[config.mk]
export PLATFORM = asap7
export DESIGN_NAME = multiplier_seq
export DESIGN_NICKNAME = d
export VERILOG_FILES = /design/src/rtl/multiplier_seq.sv
export SDC_FILE = /design/constraint.sdc
export NUM_CORES = 1
export LEC_CHECK = 0
export BUFFER_PORTS_ARGS = -buffer_cell BUFx4_ASAP7_75t_R
export CAP_MARGIN = 15
export CORE_MARGIN = 1
export CORE_UTILIZATION = 40
export CORNER = BC
export CTS_CLUSTER_DIAMETER = 15
export CTS_CLUSTER_SIZE = 14
export DETAILED_ROUTE_END_ITERATION = 8
export PLACE_DENSITY_LB_ADDON = 0.2
export RECOVER_POWER = 25
export SKIP_LAST_GASP = 1
export SYNTH_ARGS = -nofsm -noshare
export SYNTH_HDL_FRONTEND = slang
export SYNTH_SLANG_ARGS = --single-unit
[constraint.sdc]
# times in ps, capacitances in fF
create_clock -name clock -period 470 [get_ports clock]
set_input_delay 47 -clock clock [delete_from_list [all_inputs] [get_ports clock]]
set_output_delay 47 -clock clock [all_outputs]
set_load 0.5 [all_outputs]
[src/rtl/multiplier_seq.sv]
// Iterative shift-add multiplier, one partial product per cycle, signed or unsigned.
// Operates on magnitudes and applies the sign in a final fix-up cycle.
module multiplier_seq #(
    parameter int unsigned WIDTH = 32
) (
    input  logic               clock,
    input  logic               reset,
    input  logic               start,
    input  logic               is_signed,
    input  logic [WIDTH-1:0]   inA,
    input  logic [WIDTH-1:0]   inB,
    output logic               busy,
    output logic               done,
    output logic               overflow,
    output logic [WIDTH-1:0]   product,
    output logic [2*WIDTH-1:0] product_full
);

    localparam int unsigned CntW = $clog2(WIDTH + 1);

    typedef enum logic [1:0] {StIdle, StRun, StFix} state_e;

    state_e             state_q, state_d;
    logic [CntW-1:0]    cnt_q, cnt_d;
    logic [WIDTH-1:0]   mcand_q, mcand_d;
    logic [WIDTH-1:0]   mplier_q, mplier_d;
    logic [2*WIDTH:0]   acc_q, acc_d;
    logic               neg_q, neg_d;
    logic               signed_q, signed_d;
    logic               done_q, done_d;
    logic               ovf_q, ovf_d;
    logic [2*WIDTH-1:0] full_q, full_d;

    logic               a_neg, b_neg;
    logic [WIDTH:0]     upper_sum;
    logic [2*WIDTH-1:0] mag, res;

    assign a_neg = is_signed & inA[WIDTH-1];
    assign b_neg = is_signed & inB[WIDTH-1];
    assign mag   = acc_q[2*WIDTH-1:0];
    // -0 is still 0, so a zero product is never reported as negative.
    assign res   = neg_q ? ('0 - mag) : mag;

    always_comb begin
        state_d   = state_q;
        cnt_d     = cnt_q;
        mcand_d   = mcand_q;
        mplier_d  = mplier_q;
        acc_d     = acc_q;
        neg_d     = neg_q;
        signed_d  = signed_q;
        done_d    = 1'b0;
        ovf_d     = ovf_q;
        full_d    = full_q;
        upper_sum = acc_q[2*WIDTH:WIDTH] + (mplier_q[0] ? {1'b0, mcand_q} : '0);

        unique case (state_q)
            StIdle: begin
                if (start) begin
                    signed_d = is_signed;
                    neg_d    = a_neg ^ b_neg;
                    // -2^(W-1) negates to itself, which read unsigned is its magnitude.
                    mcand_d  = a_neg ? ('0 - inA) : inA;
                    mplier_d = b_neg ? ('0 - inB) : inB;
                    acc_d    = '0;
                    cnt_d    = '0;
                    state_d  = StRun;
                end
            end
            StRun: begin
                acc_d    = {upper_sum, acc_q[WIDTH-1:0]} >> 1;
                mplier_d = mplier_q >> 1;
                cnt_d    = cnt_q + CntW'(1);
                if (cnt_q == CntW'(WIDTH - 1)) begin
                    state_d = StFix;
                end
            end
            StFix: begin
                full_d  = res;
                ovf_d   = signed_q ? ~((&res[2*WIDTH-1:WIDTH-1]) | ~(|res[2*WIDTH-1:WIDTH-1]))
                                   : (|res[2*WIDTH-1:WIDTH]);
                done_d  = 1'b1;
                state_d = StIdle;
            end
            default: state_d = StIdle;
        endcase
    end

    always_ff @(posedge clock or negedge reset) begin
        if (!reset) begin
            state_q  <= StIdle;
            cnt_q    <= '0;
            mcand_q  <= '0;
            mplier_q <= '0;
            acc_q    <= '0;
            neg_q    <= 1'b0;
            signed_q <= 1'b0;
            done_q   <= 1'b0;
            ovf_q    <= 1'b0;
            full_q   <= '0;
        end else begin
            state_q  <= state_d;
            cnt_q    <= cnt_d;
            mcand_q  <= mcand_d;
            mplier_q <= mplier_d;
            acc_q    <= acc_d;
            neg_q    <= neg_d;
            signed_q <= signed_d;
            done_q   <= done_d;
            ovf_q    <= ovf_d;
            full_q   <= full_d;
        end
    end

    assign busy         = (state_q != StIdle);
    assign done         = done_q;
    assign overflow     = ovf_q;
    assign product      = full_q[WIDTH-1:0];
    assign product_full = full_q;

endmodule

**After elaboration in Yosys (flattened, before gate mapping)**

Index checks and enable logic that the tools add are counted.

- Register bits: 205

- $add $sub $neg: 5
- Eq/ne operators: 5
- Mux-type cells: 15
- Bitwise gates (word level): 6
- Reductions and logical operators: 9

Operator list:

| cell | number |
|---|---|
| $pmux 65 s2 | 1 |
| $mux 32 | 4 |
| $mux 65 | 1 |
| $mux 64 | 1 |
| $pmux 32 s2 | 1 |
| $sub 1x32->32 const A | 2 |
| $sub 1x64->64 const A | 1 |
| $add 33x32->33 | 1 |
| $reduce_and 33->1 | 1 |
| $reduce_or 33->1 | 1 |
| $reduce_or 32->1 | 1 |
| $pmux 6 s2 | 1 |
| $add 6x1->6 const B | 1 |
| $eq 6x5->1 const B | 1 |
| $mux 6 | 1 |
| $reduce_and 2->1 | 3 |
| $mux 2 | 2 |
| $ne 2x2->1 const B | 2 |
| $pmux 2 s2 | 1 |
| $reduce_bool 2->1 | 2 |
| $and 1x1->1 | 2 |
| $eq 2x1->1 const B | 1 |
| $eq 2x2->1 const B | 1 |
| $logic_not 2->1 | 1 |
| other kinds (4) | 6 |

**Depth between registers and ports, before layout**

Gate-level depths: netlist (run 1).

- Depth after elaboration: 7
- Depth in mapped cells: 17
- Depth with buffers taken out: 12

**Worst setup path after synthesis (run 1)**

OpenSTA, ideal clock, no wires.

- Path type: register -> register
- Start point: register mplier_q[0]
- End point: register acc_q[53]
- Setup time: 15.6 ps
- Arrival time: 419.7 ps
- Required time: 454.4 ps
- Path slack: 34.7 ps
- Cell stages (with the launch flop): 18
- Path buffers: 5
- Period minus slack after synthesis: 435.3 ps
- Cell sequence: DFFASRHQNx1 -> BUFx2 -> BUFx2 -> BUFx2 -> BUFx2 -> BUFx2 -> OR3x1 -> INVx1 -> FAx1 -> AO221x1 -> NOR2x1 -> OA211x2 -> AO21x1 -> AOI221x1 -> AO21x1 -> NAND2x1 -> XNOR2x2 -> OAI22x1

- Word-level cells in the longest chain between the ends: 3

RTL lines:

| item | RTL line | RTL |
|---|---|---|
| from (decl) | 26 | `logic [WIDTH-1:0] mplier_q, mplier_d;` |
| from (signal assigned) | 105 | `mplier_q <= mplier_d;` |
| $mux 32 | 55 | `upper_sum = acc_q[2*WIDTH:WIDTH] + (mplier_q[0] ? {1'b0, mcand_q} : '0);` |
| $add 33x32->33 | 55 |  |
| $pmux 65 s2 | 57 | `unique case (state_q)` |
| to (signal assigned) | 95 | `acc_q <= '0;` |
| to (signal assigned) | 106 | `acc_q <= acc_d;` |
| to (decl) | 27 | `logic [2*WIDTH:0] acc_q, acc_d;` |

No other way between the ends.
A chain may end at the register's enable or synchronous reset.

**Worst setup path after layout (run 1)**

- Start point: register acc_q[1]
- End point: register ovf_q, in the netlist overflow

- Word-level cells in the longest chain between the ends: 7
- Elaborated cells between the ends (all ways): 9
- Classes of those cells: 1 x add/sub; 2 x mux; 3 x bitwise; 3 x reduce/logical

RTL lines:

| item | RTL line | RTL |
|---|---|---|
| $sub 1x64->64 (*) | 42 | `assign res = neg_q ? ('0 - mag) : mag;` |
| $mux 64 (*) | 42 |  |
| $reduce_or 33->1 | 80 | `ovf_d = signed_q ? ~((&res[2*WIDTH-1:WIDTH-1]) \| ~(\|res[2*WIDTH-1:WIDTH-1]))` |
| $not 1->1 | 80 |  |
| $or 1x1->1 | 80 |  |
| $not 1->1 | 80 |  |
| $mux 1 (*) | 80 |  |
| to (signal assigned) | 110 | `ovf_q <= ovf_d;` |
| to (decl) | 31 | `logic ovf_q, ovf_d;` |

Mark *: on every way between the ends. The rest lies on a longest branch, timed or not.

==> run summary, run 1 <==
M3 wire length -> 2311 um
CTS H-Tree Depth -> 1
asr flop ratio synth -> 100.0%
Via Count -> 15673
IO buf count -> 166
Filler Cell Count -> 2704
gr usage total -> 9.111%
Max Clock Freq -> 2734 MHz
Yosys warning count -> 1
antenna viol nets, final -> 0
placed cells -> 1994
TritonCTS Sinks -> 204
Worst setup SP type -> flop
RSZ-0062 raised after global routing -> no
Sequential Power Share -> 25.6%
clock tree buffer depth -> 3
R2R depth -> 9
DRT iter0 DRCs -> 327
drt pass-1 iters -> 4
Clk pwr share -> 10.7%
Sw Pwr -> 2.311 mW
worst-path fanout max -> 15
Worst Skew -> 7.090 ps
crit path kind -> flop to flop
Final Net Count -> 1920
worst reg2reg setup slack -> 104 ps
number of max-cap violations -> 0
switching fraction of total power -> 42.12%
cts hold-fix bufs -> 8
Final HPWL DP -> 3838 um
largest net degree at the start of global routing -> 67
drt total wl -> 4999 um
final setup TNS -> 0 ps
CP arrival -> 419 ps
Max VDD drop -> 6043 uV
crit path time final -> 365.8 ps
DR vias/cell -> 7.747
CP Buf/Inv Count -> 0
sequential area share after synthesis -> 35.34%
Setup-failing EPs final -> 0
Hold Fails Final Rpt -> 0
Resize count post-CTS -> 0
Yosys reg bits -> 204
Die H -> 25.39 um
slowest library cell on the worst path -> AND5x1
worst-path cell chain -> AND5x1, AND4x1, AO31x2, XNOR2x2, OR5x1, OR5x1, OR5x1, AOI211x1, AOI211x1
vias in the first global route -> 13813
LEAKAGE -> 141.1 nW
CTS buffer count -> 18
first-pass GRT wire length -> 7657 um
worst r2r src -> acc_q[1]$_DFFE_PN0P_
cell-internal power -> 3.176 mW
largest cells by area after synthesis -> DFFASRHQNx1 35%, XNOR2x2 7.2%, AO21x1 6.7%
DRC Markers -> 0
Power, Total -> 5.487 mW
Hold Slack -> 7.142 ps
Initial Util -> 40.40%
Final period util -> 77.83%
Synth Flop Type -> DFFASRHQNx1
Comb pwr share -> 63.7%
gp weighted congestion -> 0.5811
core area -> 541.7 um^2
Worst setup EP type -> flop
diodes inserted -> 0
non-filler cells, final -> 2023
Multi-input gate area -> 124.7 um^2
sum of routed wire segments on M2 -> 2137 um
slew of the pin with the lowest slew margin -> 292.3 ps
M4 wire len -> 456 um
Worst path top cell family by delay -> simple AND/OR/NAND/NOR gates
HP Class -> input pin to flop
outcome -> completed
Cells after Synth -> 1601
CTS root buffer -> BUFx8
I/O pin cnt -> 167
die area -> 644.6 um^2
Pins Over Slew Limit -> 0
CP startpoint -> acc_q[1]$_DFFE_PN0P_
critical path endpoint -> overflow$_DFFE_PN0P_
share of cells above drive strength 1 -> 35.12%
Synth cell types -> 43
wire per inst -> 2.471 um
Syn-to-layout area delta -> 12.31%
Slew HR -> 8.643%
Critical Path RT -> 523 ps
Post-CTS Setup Repair Bufs -> 0
PD cells -> 22330 mW/mm^2
total global routing overflow -> 0
cell taking the most area after synthesis -> DFFASRHQNx1
register area -> 77.33 um^2
top cell type's share of synthesized area -> 35.34%
max incr delay on CP -> 65 ps
Top cell by count, worst path -> OR5x1
clk slew on worst S/H paths -> 10 ps
synthesized area per cell -> 0.1367 um^2
chip width -> 25.39 um
CTS tree -> done
# rows -> 86
mapped cell area -> 218.8 um^2
r2r endpoint -> overflow$_DFFE_PN0P_
worst skew pair latency -> 67 ps
Stages on worst setup path -> 9
-- synth_stat cells (all sizes together) (2+ instances only) --
| cell | number |
|---|---|
| OR3 | 42 |
| AOI21 | 21 |
| AO32 | 26 |
| OA21 | 98 |
| NAND2 | 63 |
| AO21 | 168 |
| AND5 | 34 |
| NOR2 | 66 |
| AOI211 | 14 |
| OR2 | 45 |
| BUF | 164 |
| OR4 | 9 |
| OA211 | 9 |
| AND4 | 58 |
| XNOR2 | 98 |
| OAI22 | 71 |
| NAND3 | 3 |
| OAI21 | 35 |
| MAJ | 23 |
| INV | 111 |
| AND3 | 58 |
| AO221 | 6 |
| OR5 | 11 |
| DFFASRHQN | 204 |
| NOR3 | 2 |
| AND2 | 92 |
| AO31 | 5 |
| XOR2 | 57 |
-- registers in the layout (all words and copies together), names as in the netlist --
name and cells:
product_full 64, done 1, acc_q 64, signed_q 1
mplier_q 32, cnt_q 6, neg_q 1, overflow 1
mcand_q 32, state_q 2
-- routing by layer --
layer,track usage (%),share of wire (%),vias to the layer above
M2,23.83,43,8889
M3,17.33,46,848
M1,-,-,5846
M7,0,0,-
M6,0,0,0
M5,1.401,1.9,0
M4,2.029,9.1,90
-- worst min path at each step --
stage	start	to	slack, ps	depth (start not counted)
after detailed placement	mplier_q[3]$_DFFE_PN0P_	mplier_q[3]$_DFFE_PN0P_	39	1
after global placement	mplier_q[3]$_DFFE_PN0P_	mplier_q[3]$_DFFE_PN0P_	39	1
after global routing	inB[30]	mplier_q[30]$_DFFE_PN0P_	4	3
final	inB[30]	mplier_q[30]$_DFFE_PN0P_	7	3
after floorplan	reset	acc_q[0]$_DFFE_PN0P_	30	0
after CTS	inB[30]	mplier_q[30]$_DFFE_PN0P_	2	3
-- stage by stage --
step | worst slack, ps | util (%) | cell area [um^2]
2_1_floorplan | 34.65 | - | 227.7
3_3_place_gp | 112.2 | 44.20 | 239.4
3_5_place_dp | 110.4 | 44.20 | 239.4
4_1_cts | 109.4 | 45.38 | 245.8
5_1_grt | 94.35 | 45.37 | 245.8
6_report | 104.2 | 45.37 | 245.8
-- power by group through the flow --
| stage | Combinational, mW | Clock, mW | Sequential [mW] |
|---|---|---|---|
| floorplan | 3.32 | 0 | 1.13 |
| global placement | 3.47 | 0 | 1.41 |
| detailed placement | 3.48 | 0 | 1.41 |
| CTS | 3.49 | 0.596 | 1.40 |
| global route | 3.63 | 0.618 | 1.43 |
| finish | 3.50 | 0.587 | 1.40 |
-- cells by family (layout without fill, tap and decap cells) --
logic type	after synthesis	in the layout	share of synthesized area, %
simple gates	483	483	20.67
compound gates	459	459	23.45
buf+inv	275	322	7.689
flops	204	204	35.34
xor+xnor	155	155	11.36
fa+ha+maj	24	24	1.472
other cells	1	204	0.01999
-- layout make-up --
| class | instances | area share (%) |
|---|---|---|
| clock inverters | 1 | 0.04153 |
| multi-input cells | 1121 | 50.76 |
| tie cells | 204 | 3.631 |
| inverters | 111 | 1.976 |
| clock buffers | 19 | 2.302 |
| well taps | 172 | 2.041 |
| flip-flops and latches | 204 | 31.47 |
| repair buffers | 191 | 7.784 |
-- tightest hold or removal path, cell delays in order --
cell     delay (ps)
BUFx4            15
XNOR2x2          17
AOI21x1           6
-- layout by cell type, fill, tap and decap left out, types with 3 or more instances in the layout --
cell         synthesis  routed
AND2x2              92      92
AND3x1              58      58
AND4x1              57      57
AND5x1              34      34
AO21x1             168     168
AO221x1              6       6
AO31x2               5       5
AO32x1              26      26
AOI211x1            14      14
AOI21x1             21      21
BUFx16f              0      16
BUFx2              163      11
BUFx3                1      12
BUFx4                0     165
BUFx6f               0       3
BUFx8                0       3
DFFASRHQNx1        204     204
INVx1              111     111
MAJx2               23      23
NAND2x1             63      61
NAND3x1              3       3
NOR2x1              66      66
OA211x2              9       9
OA21x2              98      98
OAI21x1             35      35
OAI22x1             71      71
OR2x2               41      41
OR2x4                3       3
OR3x1               38      38
OR4x1                9       9
OR5x1               10      10
TIEHIx1              1     204
XNOR2x2             98      98
XOR2x2              57      57
Note: power is estimated with default switching activity, not from simulation.
==> inputs of run 2 (changes only) <==
==> constraint.sdc (replaced) <==
# times in ps, capacitances in fF
create_clock -name clock -period 340 [get_ports clock]
set_input_delay 34 -clock clock [delete_from_list [all_inputs] [get_ports clock]]
set_output_delay 34 -clock clock [all_outputs]
set_load 0.5 [all_outputs]
==> run summary, run 2 (synthesis results as in run 1) <==
largest net degree at the start of global routing -> 92 (+37%)
most frequent cells in the layout -> 204 x DFFASRHQNx1, 204 x TIEHIx1, 168 x AO21x1, 165 x BUFx4, 111 x INVx1
LEAKAGE -> 149.6 nW (+6.0%)
placed cells -> 2062 (+3.4%)
Power, Total -> 7.820 mW (+43%)
r2r endpoint -> acc_q[55]$_DFFE_PN0P_
Die H -> 25.39 um (unchanged)
TritonCTS Sinks -> 204 (unchanged)
clk slew on worst S/H paths -> 11 ps (about the same)
Hold Fails Final Rpt -> 0 (unchanged)
RSZ-0062 raised after global routing -> no
HP Class -> input pin to flop
hold depth -> 3 (unchanged)
critical path endpoint -> acc_q[55]$_DFFE_PN0P_
PD cells -> 30850 mW/mm^2 (+38%)
gp weighted congestion -> 0.6033 (+3.8%)
first-pass GRT wire length -> 7977 um (+4.2%)
# rows -> 86 (unchanged)
R2R depth -> 10 (+1)
wire per inst -> 2.438 um (-1.3%)
clock tree buffer depth -> 3 (unchanged)
slew of the pin with the lowest slew margin -> 227.0 ps (-65.32 ps)
Most Crowded Layer GR -> M2
worst-path fanout max -> 55 (+40)
drt total wl -> 5151 um (+3.0%)
Placed Instance Area -> 245.7 um^2 (+2.6%)
Max VDD drop -> 7645 uV (+27%)
GR Util M2 -> 24.92% (+1.1 points)
Initial Util -> 40.40% (unchanged)
share of cells above drive strength 1 -> 38.12% (+3.0 points)
Setup-failing EPs final -> 0 (unchanged)
diodes inserted -> 0 (unchanged)
crit path time final -> 326.9 ps (-38.86 ps)
core area -> 541.7 um^2 (unchanged)
crit path kind -> flop to flop
drt pass-1 iters -> 4 (unchanged)
Multi-input gate area -> 124.7 um^2 (unchanged)
worst reg2reg setup slack -> 13 ps (-91 ps)
die area -> 644.6 um^2 (unchanged)
Worst setup SP type -> flop
Pins Over Slew Limit -> 0 (unchanged)
number of max-cap violations -> 0 (unchanged)
M4 usage -> 1.783% (-0.25 points)
I/O pin cnt -> 167 (unchanged)
chip width -> 25.39 um (unchanged)
outcome -> completed
DRT iter0 DRCs -> 397 (+21%)
vias in the first global route -> 14605 (+5.7%)
non-filler cells, final -> 2113 (+4.4%)
register area -> 77.33 um^2 (unchanged)
CTS root buffer -> BUFx8
Syn-to-layout area delta -> 15.84%
total global routing overflow -> 0 (unchanged)
Final period util -> 96.15% (+18 points)
CP arrival -> 378 ps (-40 ps)
IO buf count -> 166 (unchanged)
CP startpoint -> mplier_q[0]$_DFFE_PN0P_
Worst Skew -> 5.629 ps (-1.461 ps)
Critical Path RT -> 391 ps (-131 ps)
Filler Cell Count -> 2762 (+2.1%)
antenna viol nets, final -> 0 (unchanged)
DRC Markers -> 0 (unchanged)
CTS buffer count -> 18 (unchanged)
CTS tree -> done
Hold Slack -> 3.102 ps (-4.041 ps)
DR vias/cell -> 7.701 (-0.60%)
Final Net Count -> 2010 (+4.7%)
Max Clock Freq -> 3059 MHz (+12%)
CTS H-Tree Depth -> 1 (unchanged)
Slew HR -> 29.05% (+20 points)
Final HPWL DP -> 3933 um (+2.5%)
gr usage total -> 9.468% (+0.36 points)
Via Count -> 16272 (+3.8%)
worst r2r src -> mplier_q[0]$_DFFE_PN0P_
post-route cell area -> 253.5 um^2 (+3.1%)
Worst setup EP type -> flop
GR Util M3 -> 18.21% (+0.87 points)
worst skew pair latency -> 66 ps (-2 ps)
run 2: changes by cell type in the layout (fill, tap and decap cells not counted):
| cell | before | now |
|---|---|---|
| BUFx2 | 11 | 33 |
| BUFx6f | 3 | 6 |
| BUFx3 | 12 | 77 |
run 2: worst max-delay path, stage by stage (launching register included):
cell	delay (ps)
DFFASRHQNx1	51
BUFx6f	34
NOR2x1	18
XNOR2x2	33
AND2x2	20
AO32x1	29
AO22x1	26
AOI21x1	16
AO21x1	22
AND4x1	23
AO221x1	16
run 2: area by class of cell:
type | count | share of cell area (%)
Clock buffer | 19 | 2.232
Tie cell | 204 | 3.520
Multi-Input combinational cell | 1121 | 49.21
Clock inverter | 1 | 0.04026
Timing Repair Buffer | 281 | 10.59
Inverter | 111 | 1.915
Tap cell | 172 | 1.979
Sequential cell | 204 | 30.51
run 2: what timing repair did:
item | CTS | global route
setup endpoints to repair | 0 | 1
hold endpoints to repair | 63 | 1
setup buffers | 0 | 2
hold buffers | 28 | 1
resized for setup | 0 | 0
run 2: layer usage:
layer / part of all wire, % / wire (um)
M5: 2.2 / 111
M3: 46 / 2384
M6: 0.019 / 1
M7: 0 / 0
M4: 8.6 / 445
M2: 43 / 2207
run 2: worst min-delay path by stage:
stage / from / end / slack [ps]
2_1_floorplan: reset / acc_q[0]$_DFFE_PN0P_ / 17
3_3_place_gp: mplier_q[3]$_DFFE_PN0P_ / mplier_q[3]$_DFFE_PN0P_ / 38
3_5_place_dp: mplier_q[3]$_DFFE_PN0P_ / mplier_q[3]$_DFFE_PN0P_ / 39
4_1_cts: inB[26] / mplier_q[26]$_DFFE_PN0P_ / 0.1
5_1_grt: inA[21] / mcand_q[21]$_DFFE_PN0P_ / 0.4
6_report: inB[29] / mplier_q[29]$_DFFE_PN0P_ / 3
run 2: report_power, final:
part           switching [mW]  total (mW)  leakage (nW)  internal (mW)
sequential              0.423        1.74          22.4           1.32
clock                   0.342       0.811          5.76          0.469
combinational            2.50        5.27           121           2.77
run 2: through the flow:
stage / utilization [%] / TNS, ps / worst slack [ps]
3_5_place_dp: 45.36 / 0 / 13.04
6_report: 46.80 / 0 / 13.08
5_1_grt: 46.80 / 0 / 0.5670
2_1_floorplan: - / -229.9 / -29.74
3_3_place_gp: 45.36 / 0 / 15.17
4_1_cts: 46.80 / 0 / 13.32
==> inputs of run 3 (changes only) <==
--- a/config.mk
+++ b/config.mk
@@ -5,6 +5,7 @@
 export SDC_FILE = /design/constraint.sdc
 export NUM_CORES = 1
 export LEC_CHECK = 0
+export ABC_AREA = 1
 export BUFFER_PORTS_ARGS = -buffer_cell BUFx4_ASAP7_75t_R
 export CAP_MARGIN = 15
 export CORE_MARGIN = 1
==> run summary, run 3 <==
outcome -> complete, but fails checks
violated checks -> capacitance limit, slew limit
Slew HR -> -35.93% (-65 points)
worst skew pair latency -> 69 ps (+3 ps)
core area -> 605.0 um^2 (+12%)
Cells after Synth -> 2005 (+25%)
max incr delay on CP -> 57 ps (+6 ps)
PD cells -> 25990 mW/mm^2 (-16%)
drt pass-1 iters -> 4 (unchanged)
# rows -> 91 (+5.8%)
DR vias/cell -> 6.960 (-9.6%)
Syn-to-layout area delta -> 14.05%
Max VDD drop -> 6305 uV (-18%)
first-pass GRT wire length -> 8689 um (+8.9%)
Final HPWL DP -> 4519 um (+15%)
Critical Path RT -> 391 ps (about the same)
Initial Util -> 40.19% (-0.20 points)
vias in the first global route -> 16077 (+10%)
Synth cell types -> 43 (unchanged)
largest net degree at the start of global routing -> 102 (+11%)
slew of the pin with the lowest slew margin -> 435.0 ps (+208.0 ps)
largest cells by area after synthesis -> DFFASRHQNx1 32%, NOR2x1 11%, NAND2x1 9.0%
Yosys warning count -> 1 (unchanged)
number of max-cap violations -> 1 (+1)
synthesized area per cell -> 0.1213 um^2 (-11%)
wire per inst -> 2.224 um (-8.8%)
RSZ-0062 raised after global routing -> no
diodes inserted -> 0 (unchanged)
CTS buffer count -> 18 (unchanged)
worst-path fanout max -> 5 (-91%)
TritonCTS Sinks -> 204 (unchanged)
DRC Markers -> 0 (unchanged)
drt total wl -> 5621 um (+9.1%)
LEAKAGE -> 155.1 nW (+3.7%)
Top cell by count, worst path -> NAND2x1
worst-path cell chain -> NAND2x2, NOR2x2, NAND2x1, NOR2x2, NAND2x1, OA21x2, XOR2x2, NAND2x1, NOR2x1, NAND2x1, NOR2x1, AOI21x1, OAI21x1, AOI21x1
non-filler cells, final -> 2527 (+20%)
CTS H-Tree Depth -> 1 (unchanged)
DRT iter0 DRCs -> 353 (-11%)
Final Net Count -> 2413 (+20%)
commonest non-fill, non-tap cell in the layout -> NOR2x1
crit path kind -> flop to flop
Worst setup EP type -> flop
most frequent cells after synthesis -> 312 x NOR2x1, 283 x INVx1, 250 x NAND2x1, 220 x AO21x1, 204 x DFFASRHQNx1
Synth Flop Type -> DFFASRHQNx1
Setup-failing EPs final -> 0 (unchanged)
Filler Cell Count -> 3231 (+17%)
Multi-input gate area -> 145.3 um^2 (+16%)
register area -> 77.33 um^2 (unchanged)
Pins Over Slew Limit -> 102 (+102)
Worst Skew -> 8.997 ps (+3.368 ps)
Final period util -> 89.58% (-6.6 points)
clk slew on worst S/H paths -> 10 ps (about the same)
post-route cell area -> 277.4 um^2 (+9.4%)
die area -> 710.5 um^2 (+10%)
CTS root buffer -> BUFx8
total global routing overflow -> 0 (unchanged)
chip width -> 26.66 um (+5.0%)
most common cell in the netlist -> NOR2x1
final setup TNS -> 0 ps (unchanged)
placed cells -> 2478 (+20%)
top cell type's share of synthesized area -> 31.80% (-3.5 points)
Resize count post-CTS -> 0 (unchanged)
Hold Fails Final Rpt -> 0 (unchanged)
Via Count -> 17587 (+8.1%)
sequential area share after synthesis -> 31.80% (-3.5 points)
Placed Instance Area -> 269.3 um^2 (+9.6%)
crit path time final -> 304.6 ps (-22.36 ps)
mapped cell area -> 243.2 um^2 (+11%)
Power, Total -> 7.209 mW (-7.8%)
HP Class -> input pin to flop
IO buf count -> 166 (unchanged)
clock tree buffer depth -> 3 (unchanged)
cell taking the most area after synthesis -> DFFASRHQNx1
Max Clock Freq -> 3283 MHz (+7.3%)
CP arrival -> 356 ps (-23 ps)
Die H -> 26.66 um (+5.0%)
most frequent cells in the layout -> 311 x NOR2x1, 282 x INVx1, 250 x NAND2x1, 220 x AO21x1
I/O pin cnt -> 167 (unchanged)
slowest library cell on the worst path -> DFFASRHQNx1
share of cells above drive strength 1 -> 23.45% (-15 points)
antenna viol nets, final -> 0 (unchanged)
asr flop ratio synth -> 100.0% (unchanged)
CTS tree -> done
gr usage total -> 9.472% (about the same)
Yosys reg bits -> 204 (unchanged)
Worst setup SP type -> flop
gp weighted congestion -> 0.5802 (-3.8%)
## run 3: cell types whose count changed after synthesis, sizes merged, moves of 55 or more
cell / previous run / this run
BUF: 164 / 106
OA21: 98 / 37
NOR2: 66 / 320
NAND2: 63 / 256
XOR2: 57 / 127
INV: 111 / 287
OAI22: 71 / 16
XNOR2: 98 / 14
OAI21: 35 / 98
## run 3: cells by family after synthesis
family                   Yosys count  synth area share (%)
flip-flops                       204                 31.80
buffers and inverters            393                 8.478
adder cells (fa/ha/maj)            2                0.1379
XOR/XNOR                         141                 9.311
AO/OA/AOI/OAI                    502                 21.72
other                              1               0.01799
AND/OR/NAND/NOR                  762                 28.53
## run 3: path summary, 6_finish.rpt
check                                         start                      endpoint  slack, ps  cells after the start
min                                         inA[10]       mcand_q[10]$_DFFE_PN0P_          4                      3
max in group asynchronous                     reset       mcand_q[29]$_DFFE_PN0P_        170                      4
max                            acc_q[0]$_DFFE_PN0P_          overflow$_DFFE_PN0P_         35                     14
min reg2reg                mplier_q[22]$_DFFE_PN0P_      mplier_q[22]$_DFFE_PN0P_         39                      1
max reg2reg                    acc_q[0]$_DFFE_PN0P_          overflow$_DFFE_PN0P_         35                     14
min in group asynchronous                     reset  product_full[21]$_DFFE_PN0P_          8                      4
## run 3: where the power goes
part | internal (mW) | switching, mW
Sequential | 1.38 | 0.389
Clock | 0.507 | 0.344
Combinational | 2.15 | 2.44
Total | 4.04 | 3.17
## run 3: metrics by stage
| step | utilization [%] | hold WS (ps) | setup WS [ps] |
|---|---|---|---|
| 2_1_floorplan | - | 17.10 | 56.76 |
| 3_3_place_gp | 44.51 | 37.83 | 39.93 |
| 3_5_place_dp | 44.51 | 37.85 | 41.22 |
| 4_1_cts | 45.86 | 0.2745 | 35.13 |
| 5_1_grt | 45.84 | 0.03830 | 22.48 |
| 6_report | 45.84 | 4.151 | 35.44 |
## run 3: worst max-delay path: cells and delay by family, from the launching register on
kind             cells  cell delay, ps
XOR/XNOR             1              23
AO/OA/AOI/OAI        4              53
flip-flops           1              57
AND/OR/NAND/NOR      9             150
## run 3: routing by layer
layer	global-route usage, %	wire (um)	up-vias
M1	-	-	6842
M2	23.29	2304	9865
M3	19.82	2806	775
M4	1.795	409	105
M5	1.100	101	0
M6	0	0	0
M7	0	0	-
## run 3: layout make-up
class | count | share of cell area [%]
clock buffers | 21 | 2.208
multi-input cells | 1407 | 52.37
well taps | 182 | 1.913
inverters | 287 | 4.568
tie cells | 204 | 3.217
flip-flops and latches | 204 | 27.88
repair buffers | 222 | 7.838
## run 3: repair_timing
item / in CTS / in global routing
setup buffers: 0 / 0
hold endpoints to repair: 32 / 0
hold buffers: 28 / 0
